--- src/rtl/uart_frame_sched_pkg.sv ---
// Shared types and constants for the UART frame scheduler.
package uart_sched_pkg;

  localparam int BYTE_W = 8;

  typedef enum logic [1:0] {
    IDLE = 2'd0,
    SEND = 2'd1,
    GAP  = 2'd2,
    FIN  = 2'd3
  } state_t;

endpackage

--- src/rtl/uart_frame_sched_if.sv ---
// Frame-source request bus plus byte-stream handshake toward the UART tx core.
interface uart_frame_sched_if
  import uart_sched_pkg::*;
#(
  parameter int N_SRC       = 2,
  parameter int FRAME_BYTES = 6
);

  logic [N_SRC-1:0]                    req;
  logic [N_SRC*FRAME_BYTES*BYTE_W-1:0] req_data;
  logic [N_SRC-1:0]                    grant;
  logic [N_SRC-1:0]                    done;
  logic                                busy;
  logic [BYTE_W-1:0]                   tx_data;
  logic                                tx_valid;
  logic                                tx_ready;

  modport master (
    output req, req_data, tx_ready,
    input  grant, done, busy, tx_data, tx_valid
  );

  modport slave (
    input  req, req_data, tx_ready,
    output grant, done, busy, tx_data, tx_valid
  );

endinterface

--- src/rtl/uart_frame_sched_rr_arbiter.sv ---
// Combinational round-robin picker: lowest set request at or above ptr, else lowest overall.
module rr_arbiter #(
  parameter int N  = 2,
  parameter int IW = (N > 1) ? $clog2(N) : 1
) (
  input  logic [N-1:0]  req,
  input  logic [IW-1:0] ptr,
  output logic [N-1:0]  grant,
  output logic [IW-1:0] index
);

  logic [N-1:0] upper;
  logic [N-1:0] cand;

  always_comb begin
    upper = '0;
    for (int i = 0; i < N; i++) begin
      upper[i] = req[i] && (IW'(i) >= ptr);
    end
    cand  = (|upper) ? upper : req;
    grant = '0;
    index = '0;
    // descending scan so the lowest candidate is the one left standing
    for (int i = N - 1; i >= 0; i--) begin
      if (cand[i]) begin
        grant    = '0;
        grant[i] = 1'b1;
        index    = IW'(i);
      end
    end
  end

endmodule

--- src/rtl/uart_frame_sched.sv ---
// Round-robin frame scheduler feeding one UART tx with paced bytes.
// Optional trailing XOR checksum byte when UART_SCHED_CSUM_EN is defined.
module uart_frame_sched
  import uart_sched_pkg::*;
#(
  parameter int N_SRC       = 2,
  parameter int FRAME_BYTES = 6,
  parameter int GAP_CYCLES  = 52084
) (
  input  logic              clk,
  input  logic              rst,
  uart_frame_sched_if.slave bus
);

  localparam int IW      = $clog2(N_SRC);
  localparam int FRAME_W = FRAME_BYTES * BYTE_W;
  localparam int BI_W    = $clog2(FRAME_BYTES + 1);
  localparam int GAP_W   = (GAP_CYCLES > 0) ? $clog2(GAP_CYCLES + 1) : 1;
`ifdef UART_SCHED_CSUM_EN
  localparam int N_XFER  = FRAME_BYTES + 1;
`else
  localparam int N_XFER  = FRAME_BYTES;
`endif

  state_t              state;
  logic [IW-1:0]       rr_ptr;
  logic [IW-1:0]       win_idx;
  logic [N_SRC-1:0]    win_gnt;
  logic [N_SRC-1:0]    arb_gnt;
  logic [IW-1:0]       arb_idx;
  logic [N_SRC-1:0]    grant_q;
  logic [N_SRC-1:0]    done_q;
  logic                busy_q;
  logic [BYTE_W-1:0]   tx_data_q;
  logic                tx_valid_q;
  logic [FRAME_W-1:0]  frame_buf;
  logic [FRAME_W-1:0]  req_frame;
  logic [BI_W-1:0]     byte_idx;
  logic [BI_W-1:0]     next_idx;
  logic [BYTE_W-1:0]   next_byte;
  logic [GAP_W-1:0]    gap_cnt;
  logic                last_byte;

  rr_arbiter #(.N(N_SRC), .IW(IW)) u_arb (
    .req   (bus.req),
    .ptr   (rr_ptr),
    .grant (arb_gnt),
    .index (arb_idx)
  );

  always_comb begin
    req_frame = '0;
    for (int i = 0; i < N_SRC; i++) begin
      if (arb_gnt[i]) req_frame = bus.req_data[i*FRAME_W +: FRAME_W];
    end
  end

`ifdef UART_SCHED_CSUM_EN
  logic [BYTE_W-1:0] csum;

  always_comb begin
    csum = '0;
    for (int k = 0; k < FRAME_BYTES; k++) csum = csum ^ frame_buf[k*BYTE_W +: BYTE_W];
  end
`endif

  assign next_idx  = byte_idx + 1'b1;
  assign last_byte = (byte_idx == BI_W'(N_XFER - 1));

  always_comb begin
    next_byte = '0;
    for (int k = 0; k < FRAME_BYTES; k++) begin
      if (next_idx == BI_W'(k)) next_byte = frame_buf[k*BYTE_W +: BYTE_W];
    end
`ifdef UART_SCHED_CSUM_EN
    if (next_idx == BI_W'(FRAME_BYTES)) next_byte = csum;
`endif
  end

  always_ff @(posedge clk) begin
    if (rst) begin
      state      <= IDLE;
      rr_ptr     <= '0;
      win_idx    <= '0;
      win_gnt    <= '0;
      grant_q    <= '0;
      done_q     <= '0;
      busy_q     <= 1'b0;
      tx_data_q  <= '0;
      tx_valid_q <= 1'b0;
      frame_buf  <= '0;
      byte_idx   <= '0;
      gap_cnt    <= '0;
    end else begin
      grant_q <= '0;
      done_q  <= '0;
      unique case (state)
        IDLE: begin
          if (|bus.req) begin
            grant_q    <= arb_gnt;
            win_gnt    <= arb_gnt;
            win_idx    <= arb_idx;
            frame_buf  <= req_frame;
            tx_data_q  <= req_frame[BYTE_W-1:0];
            tx_valid_q <= 1'b1;
            busy_q     <= 1'b1;
            byte_idx   <= '0;
            state      <= SEND;
          end
        end
        SEND: begin
          if (tx_valid_q && bus.tx_ready) begin
            if (GAP_CYCLES == 0) begin
              // no pacing: chain straight to the next byte, valid stays high
              if (last_byte) begin
                tx_valid_q <= 1'b0;
                done_q     <= win_gnt;
                state      <= FIN;
              end else begin
                byte_idx  <= next_idx;
                tx_data_q <= next_byte;
              end
            end else begin
              tx_valid_q <= 1'b0;
              gap_cnt    <= GAP_W'(GAP_CYCLES);
              state      <= GAP;
            end
          end
        end
        GAP: begin
          gap_cnt <= gap_cnt - 1'b1;
          if (gap_cnt == GAP_W'(1)) begin
            if (last_byte) begin
              done_q <= win_gnt;
              state  <= FIN;
            end else begin
              byte_idx   <= next_idx;
              tx_data_q  <= next_byte;
              tx_valid_q <= 1'b1;
              state      <= SEND;
            end
          end
        end
        FIN: begin
          busy_q <= 1'b0;
          rr_ptr <= (win_idx == IW'(N_SRC - 1)) ? '0 : win_idx + 1'b1;
          state  <= IDLE;
        end
        default: state <= IDLE;
      endcase
    end
  end

  assign bus.grant    = grant_q;
  assign bus.done     = done_q;
  assign bus.busy     = busy_q;
  assign bus.tx_data  = tx_data_q;
  assign bus.tx_valid = tx_valid_q;

endmodule

--- src/flat_wrapper.sv ---
// flat-port wrapper written by rule: the top's interface ports become plain ports
module uart_frame_sched_flat import uart_sched_pkg::*;
#(
  parameter int N_SRC       = 2,
  parameter int FRAME_BYTES = 6,
  parameter int GAP_CYCLES  = 52084
)
  (clk, rst, bus_req, bus_req_data, bus_tx_ready, bus_grant, bus_done, bus_busy, bus_tx_data, bus_tx_valid);
  uart_frame_sched_if #(.N_SRC(N_SRC), .FRAME_BYTES(FRAME_BYTES)) bus_i ();
  input  logic clk;
  input  logic rst;
  input wire logic [$bits(bus_i.req)-1:0] bus_req;
  input wire logic [$bits(bus_i.req_data)-1:0] bus_req_data;
  input wire logic [$bits(bus_i.tx_ready)-1:0] bus_tx_ready;
  output wire logic [$bits(bus_i.grant)-1:0] bus_grant;
  output wire logic [$bits(bus_i.done)-1:0] bus_done;
  output wire logic [$bits(bus_i.busy)-1:0] bus_busy;
  output wire logic [$bits(bus_i.tx_data)-1:0] bus_tx_data;
  output wire logic [$bits(bus_i.tx_valid)-1:0] bus_tx_valid;
  assign bus_i.req = bus_req;
  assign bus_i.req_data = bus_req_data;
  assign bus_i.tx_ready = bus_tx_ready;
  assign bus_grant = bus_i.grant;
  assign bus_done = bus_i.done;
  assign bus_busy = bus_i.busy;
  assign bus_tx_data = bus_i.tx_data;
  assign bus_tx_valid = bus_i.tx_valid;
  uart_frame_sched #(.N_SRC(N_SRC), .FRAME_BYTES(FRAME_BYTES), .GAP_CYCLES(GAP_CYCLES)) u_core (.clk(clk), .rst(rst), .bus(bus_i));
endmodule
--- config.mk ---
export PLATFORM = ihp-sg13g2
export DESIGN_NAME = uart_frame_sched_flat
export DESIGN_NICKNAME = d
export VERILOG_FILES = /design/src/rtl/uart_frame_sched_pkg.sv /design/src/rtl/uart_frame_sched_if.sv /design/src/rtl/uart_frame_sched_rr_arbiter.sv /design/src/rtl/uart_frame_sched.sv /design/src/flat_wrapper.sv
export SDC_FILE = /design/constraint.sdc
export NUM_CORES = 1
export LEC_CHECK = 0
export BUFFER_PORTS_ARGS = -buffer_cell sg13g2_buf_2
export CORE_MARGIN = 20
export CORE_UTILIZATION = 40
export DETAILED_ROUTE_END_ITERATION = 16
export GPL_TIMING_DRIVEN = 0
export HOLD_SLACK_MARGIN = 0.12
export PLACE_DENSITY = 0.65
export SYNTH_ARGS = -nofsm -noshare
export SYNTH_HDL_FRONTEND = slang
export SYNTH_SLANG_ARGS = --single-unit
--- constraint.sdc ---
create_clock -name clk -period 3.6 [get_ports clk]
set_clock_uncertainty 0.15 [all_clocks]
set_input_delay 0.54 -clock clk [delete_from_list [all_inputs] [get_ports clk]]
set_output_delay 0.54 -clock clk [all_outputs]
set_load 0.02 [all_outputs]
==> results of run 1 <==
## layout make-up
class / count / area share (%)
Tie cell: 86 / 5.13
Timing Repair Buffer: 161 / 11.3
Inverter: 9 / 0.402
Sequential cell: 86 / 34.6
Clock inverter: 10 / 0.447
Multi-Input combinational cell: 459 / 37.4
Clock buffer: 17 / 6.16
Buffer: 55 / 4.62
## routing by layer
metal	vias up	GRT usage [%]	part of all wire [%]
Metal1	2659	-	-
Metal2	2391	22.2	49
Metal3	165	15.1	47
Metal4	4	0.229	4.3
Metal5	-	0	0.072
## cells by family (layout without fill, tap and decap cells)
| logic type | after synthesis | after routing |
|---|---|---|
| AND/OR/NAND/NOR | 356 | 356 |
| flip-flops | 86 | 86 |
| AO/OA/AOI/OAI | 81 | 81 |
| buffers and inverters | 64 | 252 |
| multiplexers | 15 | 15 |
| XOR/XNOR | 7 | 7 |
| other | 1 | 86 |
## worst max path at each step
stage / endpoint / slack [ps] / cells past startpoint
after floorplan: u_core.frame_buf[10]$_SDFFE_PP0P_ / 2130 / 9
after global placement: u_core.frame_buf[47]$_SDFFE_PP0P_ / 1920 / 7
after detailed placement: u_core.frame_buf[47]$_SDFFE_PP0P_ / 1220 / 12
after CTS: u_core.frame_buf[47]$_SDFFE_PP0P_ / 1530 / 12
after global routing: u_core.frame_buf[47]$_SDFFE_PP0P_ / 1400 / 12
final: u_core.frame_buf[47]$_SDFFE_PP0P_ / 1520 / 12
## per-stage QoR
| stage | utilization [%] | hold WS, ps | worst slack (ps) |
|---|---|---|---|
| 2_1_floorplan | - | 105 | 2130 |
| 3_3_place_gp | 48.9 | 112 | 1920 |
| 3_5_place_dp | 50.5 | 120 | 1220 |
| 4_1_cts | 54.1 | 127 | 1530 |
| 5_1_grt | 54.1 | 149 | 1400 |
| 6_report | 54.1 | 133 | 1520 |
## power by group
group	internal, mW	switching (mW)	total (mW)
Combinational	0.155	0.201	0.356
Clock	0.673	0.312	0.986
Sequential	1.40	0.0351	1.43
Total	2.23	0.549	2.78
## placed cells by master (no fill, tap or decap), drive strengths merged
master	n
nor2	65
dfrbpq	86
and2	12
nand2	70
mux4	2
nand3	65
and4	2
nand2b	6
mux2	13
tiehi	86
a22oi	13
xnor2	5
nor2b	5
a21oi	31
or2	6
nand4	4
a221oi	6
and3	49
xor2	2
or4	1
inv	19
nand3b	5
buf	233
nor3	55
or3	3
a21o	7
nor4	8
o21ai	24
## worst max-delay path, delay by kind of cell
| kind | cells | cell delay, ps |
|---|---|---|
| buffers and inverters | 7 | 1010 |
| and+or+nand+nor | 5 | 540 |
## registers in the layout, summed over array words and instances (netlist names)
register,flops
u_core.win_gnt,2
u_core.byte_idx,3
u_core.bus.tx_data,8
u_core.frame_buf,48
u_core.gap_cnt,16
u_core.bus.grant,2
u_core.bus.done,2
u_core.state,2
u_core.bus.tx_valid,1
u_core.rr_ptr,1
u_core.bus.busy,1
==> results.toml, run 1 <==
[route]
totalWireLength_um = 25100
routed_length_on_metal4_um = 1090
wl_metal3_um = 11700
route.detailed.drc = 0
dr_total_vias = 5219
drt_first_pass_iters = 4
detail-route-antenna-nets = 0
route.detailed.vias_per_inst = 5.91
metal2Wirelength_um = 12300
initialDrtViolationCount = 311
routedWlPerCell_um = 28.4

[sta]
minimum_clock_period_after_layout_ps = 2080
drv_fanout = 1
final_count_of_hold_timing_violations = 0
max-slew-margin-rel_pct = 89.3
worstMarginPinSlew_ps = 270
setup_viol = 0
layout_worst_path_cycle_share_pct = 57.9
grt_setup_unrepaired = "false"
fmax_achieved_mhz = 480
setup_total_negative_slack_ps = 0
timing.final.max_slew_violations = 0

[floorplan]
dieHeight_um = 193
design.die.area_mm2 = 0.0373
die-width_um = 193
tap-cell-count = 0
floorplan.initialDensity_pct = 41.7
placeableCoreArea_mm2 = 0.0225
design.portCount = 115
placement_row_count = 39

[synthesis]
synth_most_common_cell = "sg13g2_dfrbpq_1"
netlist-cell-type-count = 37
dominantRegCellSynth = "sg13g2_dfrbpq_1"
synth_commonest_cells = "sg13g2_dfrbpq_1, sg13g2_nand2_1, sg13g2_nand3_1"
yosys_warnings = 1
largest_family_of_logic_cells_by_synthesized_area = "simple AND/OR/NAND/NOR gates"
synth_simple_gate_area_share_pct = 35.3
synth.avg_cell_area_um2 = 15.4
muxShareOfSynthArea_pct = 3.33
synth_seq_cells = 86
parity_gate_share_of_the_synthesized_area_counting_xor_and_xnor_cells_pct = 1.08
synth.largest_area_cell = "sg13g2_dfrbpq_1"
post_synth_inst_count = 610
synth-seq-area-share_pct = 44.9
synth-compound-area-share_pct = 8.77
largest_cells_by_area_after_synthesis = "sg13g2_dfrbpq_1, sg13g2_and3_1, sg13g2_nand3_1, sg13g2_nand2_1, sg13g2_nor2_1"
synth_top_area_share_pct = 44.9
synth.cell_area_mm2 = 0.00938

[cells_and_area]
post_layout_nonfiller_instances = 883
number_of_filler_cells_placed_in_the_layout = 1305
multi_input_area_mm2 = 0.00455
design_area_mm2 = 0.0122
layout-drive-gt1-share_pct = 20.3
seq_area_mm2 = 0.00421
nNetsFinal = 976
antenna_cells = 0
area_growth_syn_to_layout_pct = 29.7

[clock_network]
max-clock-path-buffers = 2
root_buffer = "sg13g2_buf_8"
numCtsBuffers = 17
clock_tree.htree_level_count = 4
clock_pin_slew_on_the_worst_setup_and_hold_paths_ps = 30
cts-hold-fix-buffers = 0
cts.sinks = 86
post_cts.repair.setup_buffers = 0
post_cts_sizing_count = 0
clk-insertion-delay-late_ps = 300
tritoncts = "done"

[global_route]
grt_antenna_before_repair = 0
grt_util_all_layers_pct = 9.20
grt_max_degree = 17
grt_pass1_wl_um = 37900
globalRouteOverflowTotal = 0
first_global_vias = 5447

[worst_setup_path]
critical-path-slowest-cell = "sg13g2_buf_1"
path_common_cell = "sg13g2_buf_1"
crit_path_max_fanout = 8
worst_setup_path_start_kind = "input pin"
critical_path.endpoint_type = "register"
cp_cell_sequence = "buf_8 -> buf_1 -> nand2_2 -> and2_1 -> buf_2 -> buf_8 -> buf_1 -> buf_4 -> buf_1 -> nand2_1 -> and3_1 -> nor3_1"
timing.critical_path.arrival_ps = 2090
timing.critical_path.slowest_cell_delay_ps = 210
startpoint_of_the_lowest_slack_register_to_register_path = "u_core.byte_idx[0]$_SDFFE_PP0P_"
r2r.worst_path.cells = 9
critPathKind = "in2reg"
worstPathRequired_ps = 3610
startpoint = "bus_req[1]"
regToRegSetupSlack_ps = 1740
reg2reg_to = "u_core.bus.tx_data[0]$_SDFFE_PP0P_"

[placement]
port_buffers = 111
dp_cells = 856
dp_hpwl_um = 20600
cell_area_after_placement_mm2 = 0.0114
gp_congestion = 0.566

[power_and_ir_drop]
power.ir.vdd_worst_uv = 12800
p_leak_nw = 708
pwr_density_cell_mw_per_mm2 = 228
totalPowerFinal_mw = 2.78

[flow_run]
drv.max_cap_violation_count = 0

[min_path]
hold_class = "reg2reg"
min_delay_path_depth = 1
worst_case_hold_path_end_point = "u_core.bus.done[0]$_SDFF_PP0_"
min_from = "u_core.win_gnt[0]$_SDFFE_PP0P_"

[outcome]
violated_checks = "fanout limit"
outcome = "finished with violations"
(Power assumes the default switching activity.)
==> run 2, diff against run 1 <==
Settings changed: PLACE_DENSITY 0.65 to 0.68.
Clock period 3.6 ns to 1.8 ns, I/O delays scaled along.
==> run 2 against run 1 <==
The flow still finishes with violations (fanout limit). Final cell count rose by 9.6%. First-iteration DRC count is 29% higher. Utilization grew 6.2 points. Worst hold slack worse by 14 ps. Sequential cell count stayed put. Wire length rose by 10%. Sequential share of layout area shrank 3.6 points. Global-route usage is 0.85 points higher. Combinational power grew 140%.
==> results.toml, run 2 (same netlist as run 1, synthesis figures left out) <==
[route]
routedWlPerCell_um = 28.6
detail-route-antenna-nets = 0
route.detailed.vias_per_inst = 5.95
routed_length_on_metal4_um = 2050
initialDrtViolationCount = 402
dr_total_vias = 5759
wl_metal3_um = 11500
drt_first_pass_iters = 5
metal2Wirelength_um = 14100
totalWireLength_um = 27700
route.detailed.drc = 0

[cells_and_area]
largest_reg_flops = 48
most_common_cell_after_layout_fill_and_taps_aside = "sg13g2_buf_2"
largest_register = "u_core.frame_buf"
antenna_cells = 0
post_layout_nonfiller_instances = 968
nNetsFinal = 1061
utilization_pct = 60.3
layout-drive-gt1-share_pct = 19.2
most_frequent_cells_in_the_layout = "sg13g2_buf_2, sg13g2_dfrbpq_1, sg13g2_tiehi"
area_growth_syn_to_layout_pct = 44.6

[outcome]
outcome = "finished with violations"
violated_checks = "fanout limit"

[global_route]
grt_max_degree = 17
grt_pass1_wl_um = 41500
grt_antenna_before_repair = 0
grt_util_all_layers_pct = 10.1
globalRouteOverflowTotal = 0
first_global_vias = 5845

[sta]
grt_setup_unrepaired = "false"
setup_viol = 0
timing.final.max_slew_violations = 0
fmax_achieved_mhz = 571
max-slew-margin-rel_pct = 89.8
setup_total_negative_slack_ps = 0
minimum_clock_period_after_layout_ps = 1750
layout_worst_path_cycle_share_pct = 97.3
worstMarginPinSlew_ps = 257
drv_fanout = 1
final_count_of_hold_timing_violations = 0

[power_and_ir_drop]
pwr_density_cell_mw_per_mm2 = 419
p_leak_nw = 658
power.ir.vdd_worst_uv = 8900

[floorplan]
placement_row_count = 39
design.die.area_mm2 = 0.0373
placeableCoreArea_mm2 = 0.0225
tap-cell-count = 0
dieHeight_um = 193
design.portCount = 115
floorplan.initialDensity_pct = 41.7
die-width_um = 193

[clock_network]
clock_tree.htree_level_count = 4
clk-insertion-delay-late_ps = 300
max-clock-path-buffers = 2
cts.sinks = 86
tritoncts = "done"
clock_pin_slew_on_the_worst_setup_and_hold_paths_ps = 30
numCtsBuffers = 17
root_buffer = "sg13g2_buf_8"

[min_path]
min_from = "u_core.win_gnt[0]$_SDFFE_PP0P_"
min_delay_path_depth = 1
hold_class = "reg2reg"
worst_case_hold_path_end_point = "u_core.bus.done[0]$_SDFF_PP0_"

[worst_setup_path]
critPathKind = "reg2reg"
critical_path.endpoint_type = "register"
timing.critical_path.arrival_ps = 1770
startpoint_of_the_lowest_slack_register_to_register_path = "u_core.state[0]$_SDFFE_PP0P_"
r2r.worst_path.cells = 9
worstPathRequired_ps = 1820
worst_setup_path_start_kind = "register"
crit_path_max_fanout = 8
regToRegSetupSlack_ps = 50
reg2reg_to = "u_core.frame_buf[39]$_SDFFE_PP0P_"

[placement]
dp_cells = 856
port_buffers = 111
gp_congestion = 0.566
dp_hpwl_um = 20400

[flow_run]
drv.max_cap_violation_count = 0
-- run 2: cell count changes in the layout (fill, tap and decap cells not counted) --
cell                  previous run  this run
sg13g2_buf_1                    69        64
sg13g2_buf_2                   134       140
sg13g2_dlygate4sd3_1             0        84
sg13g2_nor2b_1                   5         4
sg13g2_nor2b_2                   0         1
-- run 2: final cells by class --
type	instances	area, µm²
Buffer	55	562
Clock buffer	17	749
Clock inverter	10	54.4
Fill cell	1178	8940
Inverter	9	49.0
Multi-Input combinational cell	459	4550
Sequential cell	86	4210
Tie cell	86	624
Timing Repair Buffer	246	2760
-- run 2: worst max-delay path, cell delays in order, from the launching register on --
cell	delay, ps
sg13g2_dfrbpq_1	190
sg13g2_buf_4	90
sg13g2_buf_1	140
sg13g2_nor3_2	130
sg13g2_buf_4	130
sg13g2_buf_2	160
sg13g2_buf_2	130
sg13g2_and3_1	110
sg13g2_dlygate4sd3_1	370
sg13g2_nor3_1	30
-- run 2: metal layers --
layer / up-vias / global-route usage, % / part of all wire, %
Metal2: 2657 / 25.4 / 51
Metal5: - / 0 / 0.17
Metal4: 6 / 1.43 / 7.4
Metal3: 257 / 14.7 / 41
Metal1: 2839 / - / -
-- run 2: worst max path at each step --
stage                                          from                                 end  depth (start not counted)
floorplan           u_core.gap_cnt[12]$_SDFFE_PP0P_  u_core.bus.tx_data[2]$_SDFFE_PP0P_                          6
global placement                         bus_req[1]   u_core.frame_buf[46]$_SDFFE_PP0P_                          7
detailed placement                       bus_req[1]   u_core.frame_buf[12]$_SDFFE_PP0P_                         12
CTS                 u_core.byte_idx[2]$_SDFFE_PP0P_  u_core.bus.tx_data[6]$_SDFFE_PP0P_                          9
global route           u_core.state[0]$_SDFFE_PP0P_   u_core.frame_buf[39]$_SDFFE_PP0P_                          9
finish                 u_core.state[0]$_SDFFE_PP0P_   u_core.frame_buf[39]$_SDFFE_PP0P_                          9
-- run 2: repair_timing --
item / 4_1_cts / 5_1_grt
hold buffers: 83 / 1
gates resized for setup: 3 / 4
setup endpoints to repair: 11 / 23
pin swaps: 0 / 2
hold endpoints to repair: 43 / 1
setup buffers: 0 / 1
-- run 2: through the flow --
| step | power, mW | hold WS (ps) | setup slack (ps) | instance area [µm²] |
|---|---|---|---|---|
| after global placement | 3.53 | 113 | 378 | 11000 |
| after floorplan | 3.30 | 105 | 590 | 10000 |
| after global routing | 5.85 | 130 | 5.27 | 13600 |
| after detailed placement | 3.59 | 116 | -284 | 11400 |
| final | 5.68 | 120 | 49.2 | 13600 |
| after CTS | 5.68 | 121 | 21.5 | 13500 |
-- run 2: report_power, final --
group,total (mW),switching (mW),internal (mW)
clock network,1.97,0.620,1.35
registers,2.87,0.0710,2.80
logic,0.846,0.431,0.415
==> run 3, diff against run 2 <==
Settings changed: PLACE_DENSITY 0.68 to default.
Clock period 1.8 ns to 1.5 ns, I/O delays scaled along.
==> run 3 against run 2 <==
The run still ends with fanout limit unresolved. Sequential share of layout area is 1.1 points lower. Via count grew 0.87%. Clock power increased by 20%. Critical path depth fell by 2. Sequential power grew 20%. Non-clock buffer count rose by 25. Fmax rose by 19%. Die area unchanged. Total power up 21%. Cell area grew 3.8%. Final cell count is 2.6% higher. Critical path type unchanged.
==> results.toml, run 3 (same netlist as run 1, synthesis figures left out) <==
[global_route]
grt_most_used_layer = "Metal2"
fraction_of_metal2_tracks_used_by_global_routing_pct = 25.7
grt_antenna_before_repair = 0
grt_util_all_layers_pct = 10.2
grt_util_metal3_pct = 15.5
grt_pass1_wl_um = 42100
globalRouteOverflowTotal = 0
grt_max_degree = 17
global_route.usage.metal4_pct = 0.916
first_global_vias = 5878

[placement]
port_buffers = 111
cell_area_after_placement_mm2 = 0.0114
dp_cells = 856
gp_congestion = 0.566
dp_hpwl_um = 20600
placement.setup.worst_slack_ps = -564

[power_and_ir_drop]
totalPowerFinal_mw = 6.88
pwr_density_cell_mw_per_mm2 = 489
power.ir.vdd_worst_uv = 30700
p_leak_nw = 641

[sta]
fmax_achieved_mhz = 679
layout_worst_path_cycle_share_pct = 98.2
max-slew-margin-rel_pct = 91.2
worstMarginPinSlew_ps = 219
setup_viol = 0
grt_setup_unrepaired = "true"
minimum_clock_period_after_layout_ps = 1470
timing.final.max_slew_violations = 0
drv_fanout = 1
finalWorstSetupSlack_ps = 26.8
final_count_of_hold_timing_violations = 0

[cells_and_area]
multi_input_area_mm2 = 0.00456
layout-drive-gt1-share_pct = 21.1
seq_area_mm2 = 0.00421
largest_reg_flops = 48
post_layout_nonfiller_instances = 993
largest_register = "u_core.frame_buf"
nNetsFinal = 1086
design_area_mm2 = 0.0141
number_of_filler_cells_placed_in_the_layout = 1136
area_growth_syn_to_layout_pct = 50.0
most_common_cell_after_layout_fill_and_taps_aside = "sg13g2_buf_2"
antenna_cells = 0
most_frequent_cells_in_the_layout = "sg13g2_buf_2, sg13g2_dlygate4sd3_1, sg13g2_tiehi"

[clock_network]
root_buffer = "sg13g2_buf_8"
cts.sinks = 86
clock_pin_slew_on_the_worst_setup_and_hold_paths_ps = 30
tritoncts = "done"
clk-insertion-delay-late_ps = 300
clock_tree.htree_level_count = 4
max-clock-path-buffers = 2
numCtsBuffers = 17

[route]
initialDrtViolationCount = 454
detail-route-antenna-nets = 0
routedWlPerCell_um = 28.3
totalWireLength_um = 28100
drt_first_pass_iters = 5
dr_total_vias = 5809
route.detailed.vias_per_inst = 5.85
route.detailed.drc = 0

[outcome]
outcome = "finished with violations"
violated_checks = "fanout limit"

[floorplan]
dieHeight_um = 193
placeableCoreArea_mm2 = 0.0225
design.portCount = 115
placement_row_count = 39
die-width_um = 193
tap-cell-count = 0
floorplan.initialDensity_pct = 41.7
design.die.area_mm2 = 0.0373

[min_path]
hold_class = "reg2reg"

[worst_setup_path]
worst_setup_path_start_kind = "register"
regToRegSetupSlack_ps = 30
crit_path_max_fanout = 8
critPathKind = "reg2reg"
critical_path.endpoint_type = "register"
timing.critical_path.arrival_ps = 1490
worstPathRequired_ps = 1520

[flow_run]
drv.max_cap_violation_count = 0
## run 3: cell count changes in the layout (fill, tap and decap cells not counted), sizes merged
| cell | delta |
|---|---|
| dlygate4sd3 | +17 |
| buf | +8 |
## run 3: layout make-up
class / count / share of cell area, %
Sequential cell: 86 / 29.9
Timing Repair Buffer: 271 / 23.1
Clock buffer: 17 / 5.32
Buffer: 55 / 4.07
Multi-Input combinational cell: 459 / 32.4
Tie cell: 86 / 4.43
Inverter: 9 / 0.348
Clock inverter: 10 / 0.387
## run 3: layer usage
| metal | vias up | wire length, µm |
|---|---|---|
| Metal5 | - | 62 |
| Metal4 | 8 | 2070 |
| Metal3 | 261 | 12000 |
| Metal2 | 2658 | 14000 |
| Metal1 | 2882 | - |
## run 3: stage by stage
stage          TNS, ps  utilization, %  hold WS [ps]
6_report             0            62.6           132
5_1_grt          -34.1            62.6           128
4_1_cts              0            61.9           121
3_5_place_dp    -24830            50.5           120
3_3_place_gp         0            48.9           112
2_1_floorplan        0               -           105
## run 3: what timing repair did
action | in CTS | in global routing
resized for setup | 28 | 22
pin swaps | 8 | 12
setup buffers | 4 | 5
endpoints found under the setup margin | 59 | 58
endpoints found under the hold margin | 54 | 1
hold buffers | 100 | 1
## run 3: critical path, cell delays in order (launching register included)
cell and delay (ps):
sg13g2_dfrbpq_1 200, sg13g2_nor4_2 200, sg13g2_and4_1 230, sg13g2_a21o_2 130
sg13g2_buf_8 70, sg13g2_buf_8 80, sg13g2_nand4_1 170, sg13g2_a21oi_1 110
## run 3: final timing paths
kind                                                 startpoint                            endpoint  depth (start not counted)
worst max-delay path            u_core.gap_cnt[10]$_SDFFE_PP0P_  u_core.bus.tx_data[6]$_SDFFE_PP0P_                          7
worst min-delay path             u_core.win_gnt[0]$_SDFFE_PP0P_       u_core.bus.done[0]$_SDFF_PP0_                          1
worst max register to register  u_core.gap_cnt[10]$_SDFFE_PP0P_  u_core.bus.tx_data[6]$_SDFFE_PP0P_                          7
worst min register to register   u_core.win_gnt[0]$_SDFFE_PP0P_       u_core.bus.done[0]$_SDFF_PP0_                          1
## run 3: report_power, final
part,switching [mW],total (mW),internal (mW)
logic,0.522,1.07,0.549
clock network,0.750,2.37,1.62
registers,0.0853,3.44,3.36
total,1.36,6.88,5.52
